### config.mk
export PLATFORM = asap7
export DESIGN_NAME = mem_stage
export DESIGN_NICKNAME = d
export VERILOG_FILES = /design/src/rtl/mem_stage.sv
export SDC_FILE = /design/constraint.sdc
export NUM_CORES = 1
export LEC_CHECK = 0
export ABC_AREA = 1
export BUFFER_PORTS_ARGS = -buffer_cell BUFx4_ASAP7_75t_R
export CAP_MARGIN = 40
export CORE_ASPECT_RATIO = 1.5
export CORE_MARGIN = 1
export CORE_UTILIZATION = 45
export CORNER = TC
export CTS_BUF_LIST = BUFx8_ASAP7_75t_R
export DETAILED_ROUTE_END_ITERATION = 12
export PLACE_DENSITY = 0.71
export SYNTH_ARGS = -nofsm -noshare
export SYNTH_HDL_FRONTEND = slang
export SYNTH_SLANG_ARGS = --single-unit
### constraint.sdc
# times in ps, capacitances in fF
create_clock -name clk -period 270 [get_ports clk]
set_input_delay 27 -clock clk [delete_from_list [all_inputs] [get_ports clk]]
set_output_delay 27 -clock clk [all_outputs]
set_load 5 [all_outputs]
### src/rtl/mem_stage.sv
`default_nettype none
// ============================================================================
//  Module      : mem_stage
//  Description : MEM stage of the RV32 5-stage pipeline. Issues loads/stores
//                on a req/ack data bus, aligns and extends load data, builds
//                store strobes/lanes, stalls the front of the pipe while an
//                access is outstanding and flags misaligned/timed-out accesses.
//  Revision    : 1.0 - initial release
// ============================================================================
module mem_stage #(
  parameter int TIMEOUT = 16
) (
  input  logic        clk,
  input  logic        rst_n,
  input  logic        memRead_in,
  input  logic        memWrite_in,
  input  logic        memtoReg_in,
  input  logic        regWrite_in,
  input  logic        branch_in,
  input  logic        zero_in,
  input  logic [2:0]  funct3_in,
  input  logic [31:0] ALU_res_in,
  input  logic [31:0] rd2_in,
  input  logic [31:0] immAddress_in,
  input  logic [4:0]  rd_in,
  output logic        pc_src,
  output logic [31:0] pc_target,
  output logic        stall_out,
  output logic        dmem_req,
  output logic        dmem_we,
  output logic [31:0] dmem_addr,
  output logic [31:0] dmem_wdata,
  output logic [3:0]  dmem_wstrb,
  input  logic        dmem_ack,
  input  logic [31:0] dmem_rdata,
  output logic        mem_err,
  output logic        memtoReg_out,
  output logic        regWrite_out,
  output logic [31:0] read_data_out,
  output logic [31:0] ALU_res_out,
  output logic [4:0]  rd_out
);

  localparam int CNT_W = $clog2(TIMEOUT + 1);
  localparam logic [CNT_W-1:0] c_cnt_last = CNT_W'(TIMEOUT - 1);

  typedef enum logic [1:0] {
    S_IDLE = 2'd0,
    S_REQ  = 2'd1,
    S_DONE = 2'd2
  } state_t;

  state_t           r_state;
  logic [CNT_W-1:0] r_cnt;
  logic [1:0]       r_off;
  logic [2:0]       r_funct3;
  logic [31:0]      r_cap;
  logic             r_tmo;

  logic             w_mem_op;
  logic             w_bad;
  logic [3:0]       w_strb;
  logic [31:0]      w_wdata;
  logic [7:0]       w_byte;
  logic [15:0]      w_half;
  logic [31:0]      w_ext;

  assign w_mem_op  = memRead_in | memWrite_in;
  assign pc_src    = branch_in & zero_in;
  assign pc_target = immAddress_in;
  // Front of the pipe holds while an access is being launched or is in flight.
  assign stall_out = ((r_state == S_IDLE) && w_mem_op && !w_bad) || (r_state == S_REQ);

  // Illegal size codes (stores have no unsigned forms) and misaligned H/W.
  always_comb begin
    w_bad = 1'b0;
    case (funct3_in)
      3'b000:  w_bad = 1'b0;
      3'b001:  w_bad = ALU_res_in[0];
      3'b010:  w_bad = (ALU_res_in[1:0] != 2'b00);
      3'b100:  w_bad = memWrite_in;
      3'b101:  w_bad = memWrite_in | ALU_res_in[0];
      default: w_bad = 1'b1;
    endcase
  end

  // Store lane replication and byte enables from size and address offset.
  always_comb begin
    w_strb  = 4'b1111;
    w_wdata = rd2_in;
    case (funct3_in[1:0])
      2'b00: begin
        w_strb  = 4'b0001 << ALU_res_in[1:0];
        w_wdata = {4{rd2_in[7:0]}};
      end
      2'b01: begin
        w_strb  = 4'b0011 << {ALU_res_in[1], 1'b0};
        w_wdata = {2{rd2_in[15:0]}};
      end
      default: begin
        w_strb  = 4'b1111;
        w_wdata = rd2_in;
      end
    endcase
  end

  // Select the addressed lane of the returned word and sign/zero extend it.
  always_comb begin
    w_byte = dmem_rdata[7:0];
    case (r_off)
      2'd0: w_byte = dmem_rdata[7:0];
      2'd1: w_byte = dmem_rdata[15:8];
      2'd2: w_byte = dmem_rdata[23:16];
      2'd3: w_byte = dmem_rdata[31:24];
      default: w_byte = dmem_rdata[7:0];
    endcase
    w_half = r_off[1] ? dmem_rdata[31:16] : dmem_rdata[15:0];
    case (r_funct3)
      3'b000:  w_ext = {{24{w_byte[7]}}, w_byte};
      3'b100:  w_ext = {24'd0, w_byte};
      3'b001:  w_ext = {{16{w_half[15]}}, w_half};
      3'b101:  w_ext = {16'd0, w_half};
      default: w_ext = dmem_rdata;
    endcase
  end

  // Access FSM, bus outputs, timeout counter and the MEM/WB register.
  always_ff @(posedge clk or negedge rst_n) begin
    if (!rst_n) begin
      r_state       <= S_IDLE;
      r_cnt         <= '0;
      r_off         <= 2'd0;
      r_funct3      <= 3'd0;
      r_cap         <= 32'd0;
      r_tmo         <= 1'b0;
      dmem_req      <= 1'b0;
      dmem_we       <= 1'b0;
      dmem_addr     <= 32'd0;
      dmem_wdata    <= 32'd0;
      dmem_wstrb    <= 4'd0;
      mem_err       <= 1'b0;
      memtoReg_out  <= 1'b0;
      regWrite_out  <= 1'b0;
      read_data_out <= 32'd0;
      ALU_res_out   <= 32'd0;
      rd_out        <= 5'd0;
    end else begin
      mem_err <= 1'b0;
      case (r_state)
        S_IDLE: begin
          memtoReg_out  <= memtoReg_in;
          ALU_res_out   <= ALU_res_in;
          rd_out        <= rd_in;
          read_data_out <= 32'd0;
          if (!w_mem_op) begin
            regWrite_out <= regWrite_in;
          end else if (w_bad) begin
            regWrite_out <= 1'b0;
            mem_err      <= 1'b1;
          end else begin
            regWrite_out <= 1'b0;
            memtoReg_out <= 1'b0;
            dmem_req     <= 1'b1;
            dmem_we      <= memWrite_in;
            dmem_addr    <= {ALU_res_in[31:2], 2'b00};
            dmem_wdata   <= w_wdata;
            dmem_wstrb   <= memWrite_in ? w_strb : 4'd0;
            r_off        <= ALU_res_in[1:0];
            r_funct3     <= funct3_in;
            r_cap        <= 32'd0;
            r_tmo        <= 1'b0;
            r_cnt        <= '0;
            r_state      <= S_REQ;
          end
        end
        S_REQ: begin
          regWrite_out <= 1'b0;
          memtoReg_out <= 1'b0;
          if (dmem_ack) begin
            dmem_req <= 1'b0;
            r_cap    <= dmem_we ? 32'd0 : w_ext;
            r_cnt    <= '0;
            r_state  <= S_DONE;
          end else if (r_cnt == c_cnt_last) begin
            dmem_req <= 1'b0;
            mem_err  <= 1'b1;
            r_tmo    <= 1'b1;
            r_cnt    <= '0;
            r_state  <= S_DONE;
          end else begin
            r_cnt <= r_cnt + 1'b1;
          end
        end
        S_DONE: begin
          memtoReg_out  <= memtoReg_in;
          regWrite_out  <= regWrite_in & ~r_tmo;
          ALU_res_out   <= ALU_res_in;
          rd_out        <= rd_in;
          read_data_out <= r_cap;
          r_state       <= S_IDLE;
        end
        default: r_state <= S_IDLE;
      endcase
    end
  end

endmodule
`default_nettype wire

==> results.ini, run 1 <==
[placed_design]
hpwl_mm=2.51
dpl_worst_slack_ps=2.35
globalplace.congestion=0.577
placed_area_um2=177
io_buffers=254

[power]
ir_drop_mv=7.16
p_per_area_nw_per_um2=21200
p_leak_nw=137

[worst_setup_path]
cp_max_fo=18
slowest_delay_ps=61
startpoint=r_state[1]
required_ps=318
end_kind=flip-flop
r2r_end=dmem_addr[10]
crit_chain=AND2x2 > NAND2x2 > AOI21x1 > BUFx6f > BUFx3 > BUFx6f > NOR2x1 > AO21x1
reg2reg_slack_ps=-5
startpoint_type=flip-flop
cpMostUsedCell=BUFx6f
r2r-start=r_state[1]
cp_slowest_cell=DFFASRHQNx1
setup.worst_path.class=flip-flop to flip-flop
reg2regPathDepth=8
endpoint=dmem_addr[10]
crit_arrival_ps=323

[logic_synthesis]
synth_seq_area_share_pct=50.4
ys_top_cells_by_count=202 x INVx1, 185 x DFFASRHQNx1, 130 x NOR2x1
synth_cells=1018
async_flop_share_pct=100
yosysTopAreaCellShare_pct=50.4
post-synth-top-count-cell=INVx1
ys.flop_type=DFFASRHQNx1
synth.distinct_cells=29
synth_top_area_cell=DFFASRHQNx1
syn_area_per_cell_um2=0.137
yosys_warnings=1
ys_ff_latch=185
synthTopCellsByArea=DFFASRHQNx1 50%, NOR2x1 8.2%, AO21x1 7.8%
netlist_area_um2=139

[floorplan]
initial_core_util_pct=45.6
die_area_um2=385
num_rows=79
num_io_pins=321
die_w_um=16.4
die_y_um=23.5
core_um2=305

[cts]
clock-sinks=185
cts_root_buffer=BUFx8
htree_levels=4
clk_pin_slew_ps=20
clk_latency_ps=66
cts_tree=done
cts-buffers-inserted=17
clock_tree.buffer_depth=2

[global_route]
grt_pass1_vias=9860
grt_start_max_net_pins=75
grt_pass1_wl_mm=5.12
track_usage_pct=10.5
grt_overflow=0

[min_path]
hold_class=primary input to flip-flop

[sta]
fin_ws_ps=-5.25
rsz0062_at_grt=yes
skew_ps=4.49
drv_slew=0
setup_viol=25
period_needed_ps=275
fin_crit_sh_pct=102
fin_hold_ws_ps=4.31
hold_viol=0
max_slew.worst_pin.slew_ps=216
slew_headroom_pct=32.5
fmax_mhz=3630

[flow_run]
maxCapViolations=0

[route]
drt_first_pass_iters=4
via_per_inst=6.23
drt_iter0_markers=224
wl_per_cell_um=1.98
detail-route-antenna-nets=0
wl_mm=3.37
vias=10600
drc=0

[status]
status=complete, but fails checks
violations=negative setup slack

[layout]
syn2layout_area_growth_pct=35.5
layout.nets=1671
antennaDiodeCount=0
fin_area_um2=188
drive_gt1_share_pct=31.8

-- cells by family after synthesis --
| family | count (synthesis) | synth area share, % |
|---|---|---|
| flops | 185 | 50.4 |
| simple gates | 237 | 15.0 |
| xor+xnor | 1 | 0.115 |
| compound gates | 300 | 23.0 |
| other cells | 2 | 0.0629 |
| buf+inv | 293 | 11.4 |
-- how the worst min path moves through the flow --
stage	startpoint	to	slack, ps	cells past startpoint
2_1_floorplan	rst_n	ALU_res_out[0]	6	0
3_3_place_gp	rst_n	ALU_res_out[23]	45	1
3_5_place_dp	rst_n	ALU_res_out[19]	45	1
4_1_cts	ALU_res_in[19]	ALU_res_out[19]	0.02	3
5_1_grt	ALU_res_in[12]	ALU_res_out[12]	0.06	3
6_report	ALU_res_in[31]	ALU_res_out[31]	4	3
-- critical path, delay by kind of cell, from the launching register on --
kind	cells	cell delay (ps)
buffers and inverters	3	94
flip-flops	1	61
AND/OR/NAND/NOR	3	56
AO/OA/AOI/OAI	2	32
-- cell usage in the layout (no fill, tap or decap), types with 2 or more instances in the layout --
cell	n
AOI21x1	27
TIEHIx1	185
NAND2x1	51
AO21x1	124
OAI22x1	7
AND3x1	9
AO22x1	41
NAND2x2	3
BUFx4f	3
BUFx2	75
INVx3	3
BUFx12f	2
NOR2x1	130
DFFASRHQNx1	185
TIELOx1	2
INVx1	199
OR3x1	9
BUFx4	252
BUFx3	43
BUFx8	19
OA21x2	20
INVx2	5
INVx5	5
BUFx6f	17
INVx4	2
OAI21x1	78
OR2x2	6
AND2x2	26
-- power breakdown --
| group | leakage (nW) | internal [mW] | total, mW | switching, mW |
|---|---|---|---|---|
| combinational | 102 | 0.922 | 2.15 | 1.23 |
| clock | 5.88 | 0.262 | 0.573 | 0.311 |
| sequential | 29.7 | 1.08 | 1.28 | 0.191 |
-- flip-flops by register name, summed over array words and instances (netlist names) --
signal,count
r_cnt,5
r_cap,32
dmem_addr,30
r_tmo,1
dmem_wdata,32
regWrite_out,1
memtoReg_out,1
dmem_we,1
r_funct3,3
dmem_wstrb,4
mem_err,1
r_state,2
ALU_res_out,32
r_off,2
rd_out,5
read_data_out,32
dmem_req,1
-- final cells by class --
type,count,area (um^2)
multi-input cells,538,53.3
fillers,1587,117
inverters,203,8.98
flip-flops and latches,185,70.1
clock buffers,19,3.32
tie cells,187,8.18
well taps,158,4.61
repair buffers,394,38.6
clock inverters,13,1.36
-- routing by layer --
metal	global-route usage [%]	wire (um)	up-vias
M4	5.56	414	180
M3	21.6	1720	677
M7	0	0	-
M1	-	-	3971
M6	0	0	0
M5	3.60	146	0
M2	21.1	1090	5737
-- through the flow --
step           std cells  setup TNS (ps)  total power [mW]  utilization, %
2_1_floorplan       1203               0              2.78               -
3_3_place_gp        1579               0              3.38            57.9
3_5_place_dp        1579               0              3.39            57.9
4_1_cts             1673           -5.93              3.99            61.0
5_1_grt             1697            -443              4.13            61.8
6_report            1697           -68.9              4.00            61.8
-- timing repair --
| item | CTS | global route |
|---|---|---|
| setup buffers | 4 | 5 |
| endpoints found under the setup margin | 1 | 61 |
| hold buffers | 58 | 17 |
| gates cloned | 0 | 2 |
| pin swaps | 4 | 2 |
| endpoints found under the hold margin | 128 | 25 |
| resized for setup | 8 | 8 |
Note: power is estimated with default switching activity, not from simulation.
==> run 2, diff against run 1 <==
--- a/config.mk
+++ b/config.mk
@@ -14,7 +14,9 @@
 export CORNER = TC
 export CTS_BUF_LIST = BUFx8_ASAP7_75t_R
 export DETAILED_ROUTE_END_ITERATION = 12
-export PLACE_DENSITY = 0.71
+export GPL_TIMING_DRIVEN = 0
+export PLACE_DENSITY = 0.69
+export SETUP_SLACK_MARGIN = 10.0
 export SYNTH_ARGS = -nofsm -noshare
 export SYNTH_HDL_FRONTEND = slang
 export SYNTH_SLANG_ARGS = --single-unit
==> constraint.sdc (replaced) <==
# times in ps, capacitances in fF
create_clock -name clk -period 334 [get_ports clk]
set_input_delay 33.4 -clock clk [delete_from_list [all_inputs] [get_ports clk]]
set_output_delay 33.4 -clock clk [all_outputs]
set_load 5 [all_outputs]
==> results.ini, run 2 (synthesis results as in run 1) <==
[cts]
clk_latency_ps=70
cts-buffers-inserted=17
clock-sinks=185
clock_tree.buffer_depth=2
cts_tree=done
clk_pin_slew_ps=20
cts_root_buffer=BUFx8
htree_levels=4

[power]
ir_drop_mv=5.69
p_switching_mw=1.41
pwr-share-clk_pct=13.7
p_int_mw=1.80
p_per_area_nw_per_um2=16800
p_leak_nw=138
switching_share_pct=44.0
p_total_mw=3.21
combPwrFrac_pct=54.4
p_seq_share_pct=31.9

[route]
detail-route-antenna-nets=0
drt_first_pass_iters=4
wl_per_cell_um=2.11
vias=10800
wl_mm=3.68
via_per_inst=6.23
drt_iter0_markers=183
drc=0

[floorplan]
die_y_um=23.5
num_io_pins=321
core_um2=305
die_w_um=16.4
num_rows=79
die_area_um2=385
initial_core_util_pct=45.6

[status]
status=completed

[global_route]
grt_start_max_net_pins=57
track_usage_pct=11.7
grt_pass1_vias=10700
grt_overflow=0
grt_pass1_wl_mm=5.66

[sta]
rsz0062_at_grt=yes
skew_ps=7.80
period_needed_ps=314
slew_headroom_pct=45.9
setup_viol=0
fin_hold_ws_ps=8.18
drv_slew=0
hold_viol=0
fin_crit_sh_pct=94.1
fmax_mhz=3180
fin_ws_ps=19.6
max_slew.worst_pin.slew_ps=173
timing.setup.tns_ps=0

[layout]
final_cell_mix=284 x BUFx4, 204 x INVx1, 185 x DFFASRHQNx1, 185 x TIEHIx1, 130 x NOR2x1
layout.nets=1714
fin_area_um2=191
fillers=1702
antennaDiodeCount=0
drive_gt1_share_pct=33.1
ff_latch_area_um2=70.1
final_common_cell=BUFx4
utilization_pct=62.6
syn2layout_area_growth_pct=37.4
multi_input_area_um2=53.2
final_cells=1739

[worst_setup_path]
required_ps=393
crit_chain=INVx1 > BUFx3 > AND3x1 > BUFx3 > NOR2x2 > BUFx6f > BUFx6f > NAND2x1 > OAI21x1
slowest_delay_ps=72
cp_max_fo=10
startpoint_type=flip-flop
setup.worst_path.class=flip-flop to flip-flop
crit_arrival_ps=373
cp_slowest_cell=DFFASRHQNx1
end_kind=flip-flop

[placed_design]
dpl_worst_slack_ps=8.32
placed_area_um2=182
hpwl_mm=2.88
globalplace.congestion=0.587
dp_cells=1650
io_buffers=286

[flow_run]
maxCapViolations=0

[min_path]
hold_class=primary input to flip-flop

## run 2: repair_timing
| action | 4_1_cts | 5_1_grt |
|---|---|---|
| pin swaps | 0 | 0 |
| hold buffers | 52 | 0 |
| setup buffers | 2 | 4 |
| gates resized for setup | 2 | 2 |
| endpoints found under the setup margin | 5 | 11 |
| endpoints found under the hold margin | 118 | 0 |
## run 2: power by group through the flow
| stage | Combinational [mW] | Sequential, mW | Clock, mW |
|---|---|---|---|
| floorplan | 1.22 | 1.02 | 0 |
| global placement | 1.71 | 1.04 | 0 |
| detailed placement | 1.73 | 1.04 | 0 |
| CTS | 1.74 | 1.03 | 0.444 |
| global route | 1.82 | 1.04 | 0.463 |
| finish | 1.75 | 1.03 | 0.440 |
## run 2: worst paths after layout
kind                           startpoint               to  slack, ps  depth (start not counted)
max                            r_state[0]        r_cap[26]         20                          9
min                        ALU_res_in[23]  ALU_res_out[23]          8                          3
max reg2reg                    r_state[0]        r_cap[26]         20                          9
min reg2reg                      r_cnt[2]         r_cnt[2]         56                          1
max in group asynchronous           rst_n         r_cap[7]        194                          6
min in group asynchronous           rst_n    dmem_addr[21]         13                          4
## run 2: layout make-up
cell class / instances / area share [%]
Multi-Input combinational cell: 538 / 27.8
Buffer: 90 / 3.66
Inverter: 203 / 4.66
Clock inverter: 13 / 0.625
Timing Repair Buffer: 347 / 18.2
Tie cell: 187 / 4.28
Sequential cell: 185 / 36.7
Clock buffer: 18 / 1.65
Tap cell: 158 / 2.41
## run 2: critical path: cells and delay by family, from the launching register on
family | cells | cell delay, ps
buffers and inverters | 5 | 142
AND/OR/NAND/NOR | 3 | 66
AO/OA/AOI/OAI | 1 | 12
flip-flops | 1 | 72
## run 2: per-layer routing
layer  share of wire (%)  global-route usage (%)  routed length [um]  vias to the layer above
M4                    14                    6.68                 504                      144
M6                     0                       0                   0                        0
M7                     0                       0                   0                        -
M2                    32                    22.8                1170                     5913
M1                     -                       -                   -                     4056
M3                    50                    24.4                1850                      711
M5                   4.0                    3.79                 148                        2
==> run 3, diff against run 2 <==
--- a/config.mk
+++ b/config.mk
@@ -16,6 +16,7 @@
 export DETAILED_ROUTE_END_ITERATION = 12
 export GPL_TIMING_DRIVEN = 0
 export PLACE_DENSITY = 0.69
+export RECOVER_POWER = 50
 export SETUP_SLACK_MARGIN = 10.0
 export SYNTH_ARGS = -nofsm -noshare
 export SYNTH_HDL_FRONTEND = slang
==> results.ini, run 3 (synthesis results as in run 1) <==
[status]
status=completed

[global_route]
use_m3_pct=24.4
use_m4_pct=6.68
track_usage_pct=11.7
grt_pass1_vias=10700
grt_use_m2_pct=22.8
grt-busiest-layer=M3
grt_pass1_wl_mm=5.66
grt_overflow=0
grt_start_max_net_pins=57

[sta]
fmax_mhz=3100
slew_headroom_pct=14.9
rsz0062_at_grt=yes
skew_ps=7.89
fin_crit_sh_pct=96.6
period_needed_ps=322
drv_slew=0
setup_viol=0
hold_viol=0
timing.setup.tns_ps=0
max_slew.worst_pin.slew_ps=272

[route]
drc=0
drt_iter0_markers=193
wl_per_cell_um=2.11
vias=10800
wl_m2_mm=1.17
dr_wl_m4_um=506
detail-route-antenna-nets=0
wl_m3_mm=1.85
via_per_inst=6.22
drt_first_pass_iters=3
wl_mm=3.67

[power]
p_per_area_nw_per_um2=16900
p_leak_nw=136
ir_drop_mv=5.68

[layout]
drive_gt1_share_pct=33.1
syn2layout_area_growth_pct=36.9
final_common_cell=BUFx4
final_cell_mix=285 x BUFx4, 204 x INVx1, 185 x DFFASRHQNx1, 185 x TIEHIx1
fillers=1708
antennaDiodeCount=0
fin_area_um2=190
utilization_pct=62.4
layout.nets=1714

[worst_setup_path]
crit_arrival_ps=381
cp_slowest_cell=DFFASRHQNx1
reg2regPathDepth=9
cp_max_fo=10
end_kind=flip-flop
slowest_delay_ps=72
r2r_end=r_cap[26]
crit_chain=INVx1 > BUFx2 > AND3x1 > BUFx3 > NOR2x2 > BUFx6f > BUFx6f > NAND2x1 > OAI21x1
r2r-start=r_state[0]
startpoint_type=flip-flop
required_ps=393
reg2reg_slack_ps=12
setup.worst_path.class=flip-flop to flip-flop
cpMostUsedCell=BUFx6f

[min_path]
min_path_cells=3
whs_endpoint=ALU_res_out[23]
hold_start=ALU_res_in[23]
hold_class=primary input to flip-flop

[placed_design]
globalplace.congestion=0.587
placed_area_um2=182
hpwl_mm=2.88
io_buffers=286

[floorplan]
die_area_um2=385
num_rows=79
die_w_um=16.4
num_io_pins=321
die_y_um=23.5
initial_core_util_pct=45.6
core_um2=305

[cts]
cts-buffers-inserted=17
clk_pin_slew_ps=20
clk_latency_ps=70
htree_levels=4
clock-sinks=185
clock_tree.buffer_depth=2
cts_root_buffer=BUFx8
cts_tree=done

[flow_run]
maxCapViolations=0

run 3: what timing repair did:
action / 4_1_cts / 5_1_grt
hold endpoints to repair: 118 / 0
endpoints found under the setup margin: 5 / 11
resized for setup: 2 / 2
setup buffers: 2 / 4
hold buffers: 52 / 0
run 3: worst max path at each step:
stage	startpoint	to	slack, ps	depth (start not counted)
2_1_floorplan	r_off[0]	r_cap[21]	50	8
5_1_grt	r_state[0]	r_cap[25]	4	9
6_report	r_state[0]	r_cap[26]	12	9
3_3_place_gp	r_state[0]	r_cap[27]	8	6
4_1_cts	r_state[1]	stall_out	13	7
3_5_place_dp	r_state[0]	r_cap[25]	8	6
run 3: per-stage QoR:
stage | cells | hold WS [ps] | worst slack [ps] | total power, mW
after floorplan | 1203 | 12.2 | 49.5 | 2.24
after global placement | 1647 | 55.8 | 8.17 | 2.75
after detailed placement | 1650 | 45.2 | 8.32 | 2.76
after CTS | 1735 | 6.36 | 13.4 | 3.21
after global routing | 1739 | 3.91 | 3.95 | 3.32
final | 1739 | 8.17 | 11.5 | 3.21
run 3: final cells by class:
class	count	area [um^2]	area share (%)
plain buffers	90	6.98	3.67
tie cells	187	8.18	4.30
clock buffers	18	3.15	1.65
flip-flops and latches	185	70.1	36.8
multi-input cells	538	53.2	27.9
inverters	203	8.91	4.68
clock inverters	13	1.20	0.628
well taps	158	4.61	2.42
repair buffers	347	34.1	17.9
run 3: critical path, delay by kind of cell, from the launching register on:
kind | cells | cell delay [ps]
flops | 1 | 71
simple gates | 3 | 69
compound gates | 1 | 12
buf+inv | 5 | 148
run 3: metal layers:
| metal | vias up | part of all wire [%] |
|---|---|---|
| M1 | 4056 | - |
| M3 | 734 | 50 |
| M6 | 0 | 0 |
| M4 | 142 | 14 |
| M5 | 2 | 4.1 |
| M2 | 5874 | 32 |
| M7 | - | 0 |
run 3: power breakdown:
| group | internal (mW) | switching (mW) |
|---|---|---|
| registers | 0.877 | 0.150 |
| clock network | 0.198 | 0.243 |
| logic | 0.722 | 1.02 |
| total | 1.80 | 1.41 |
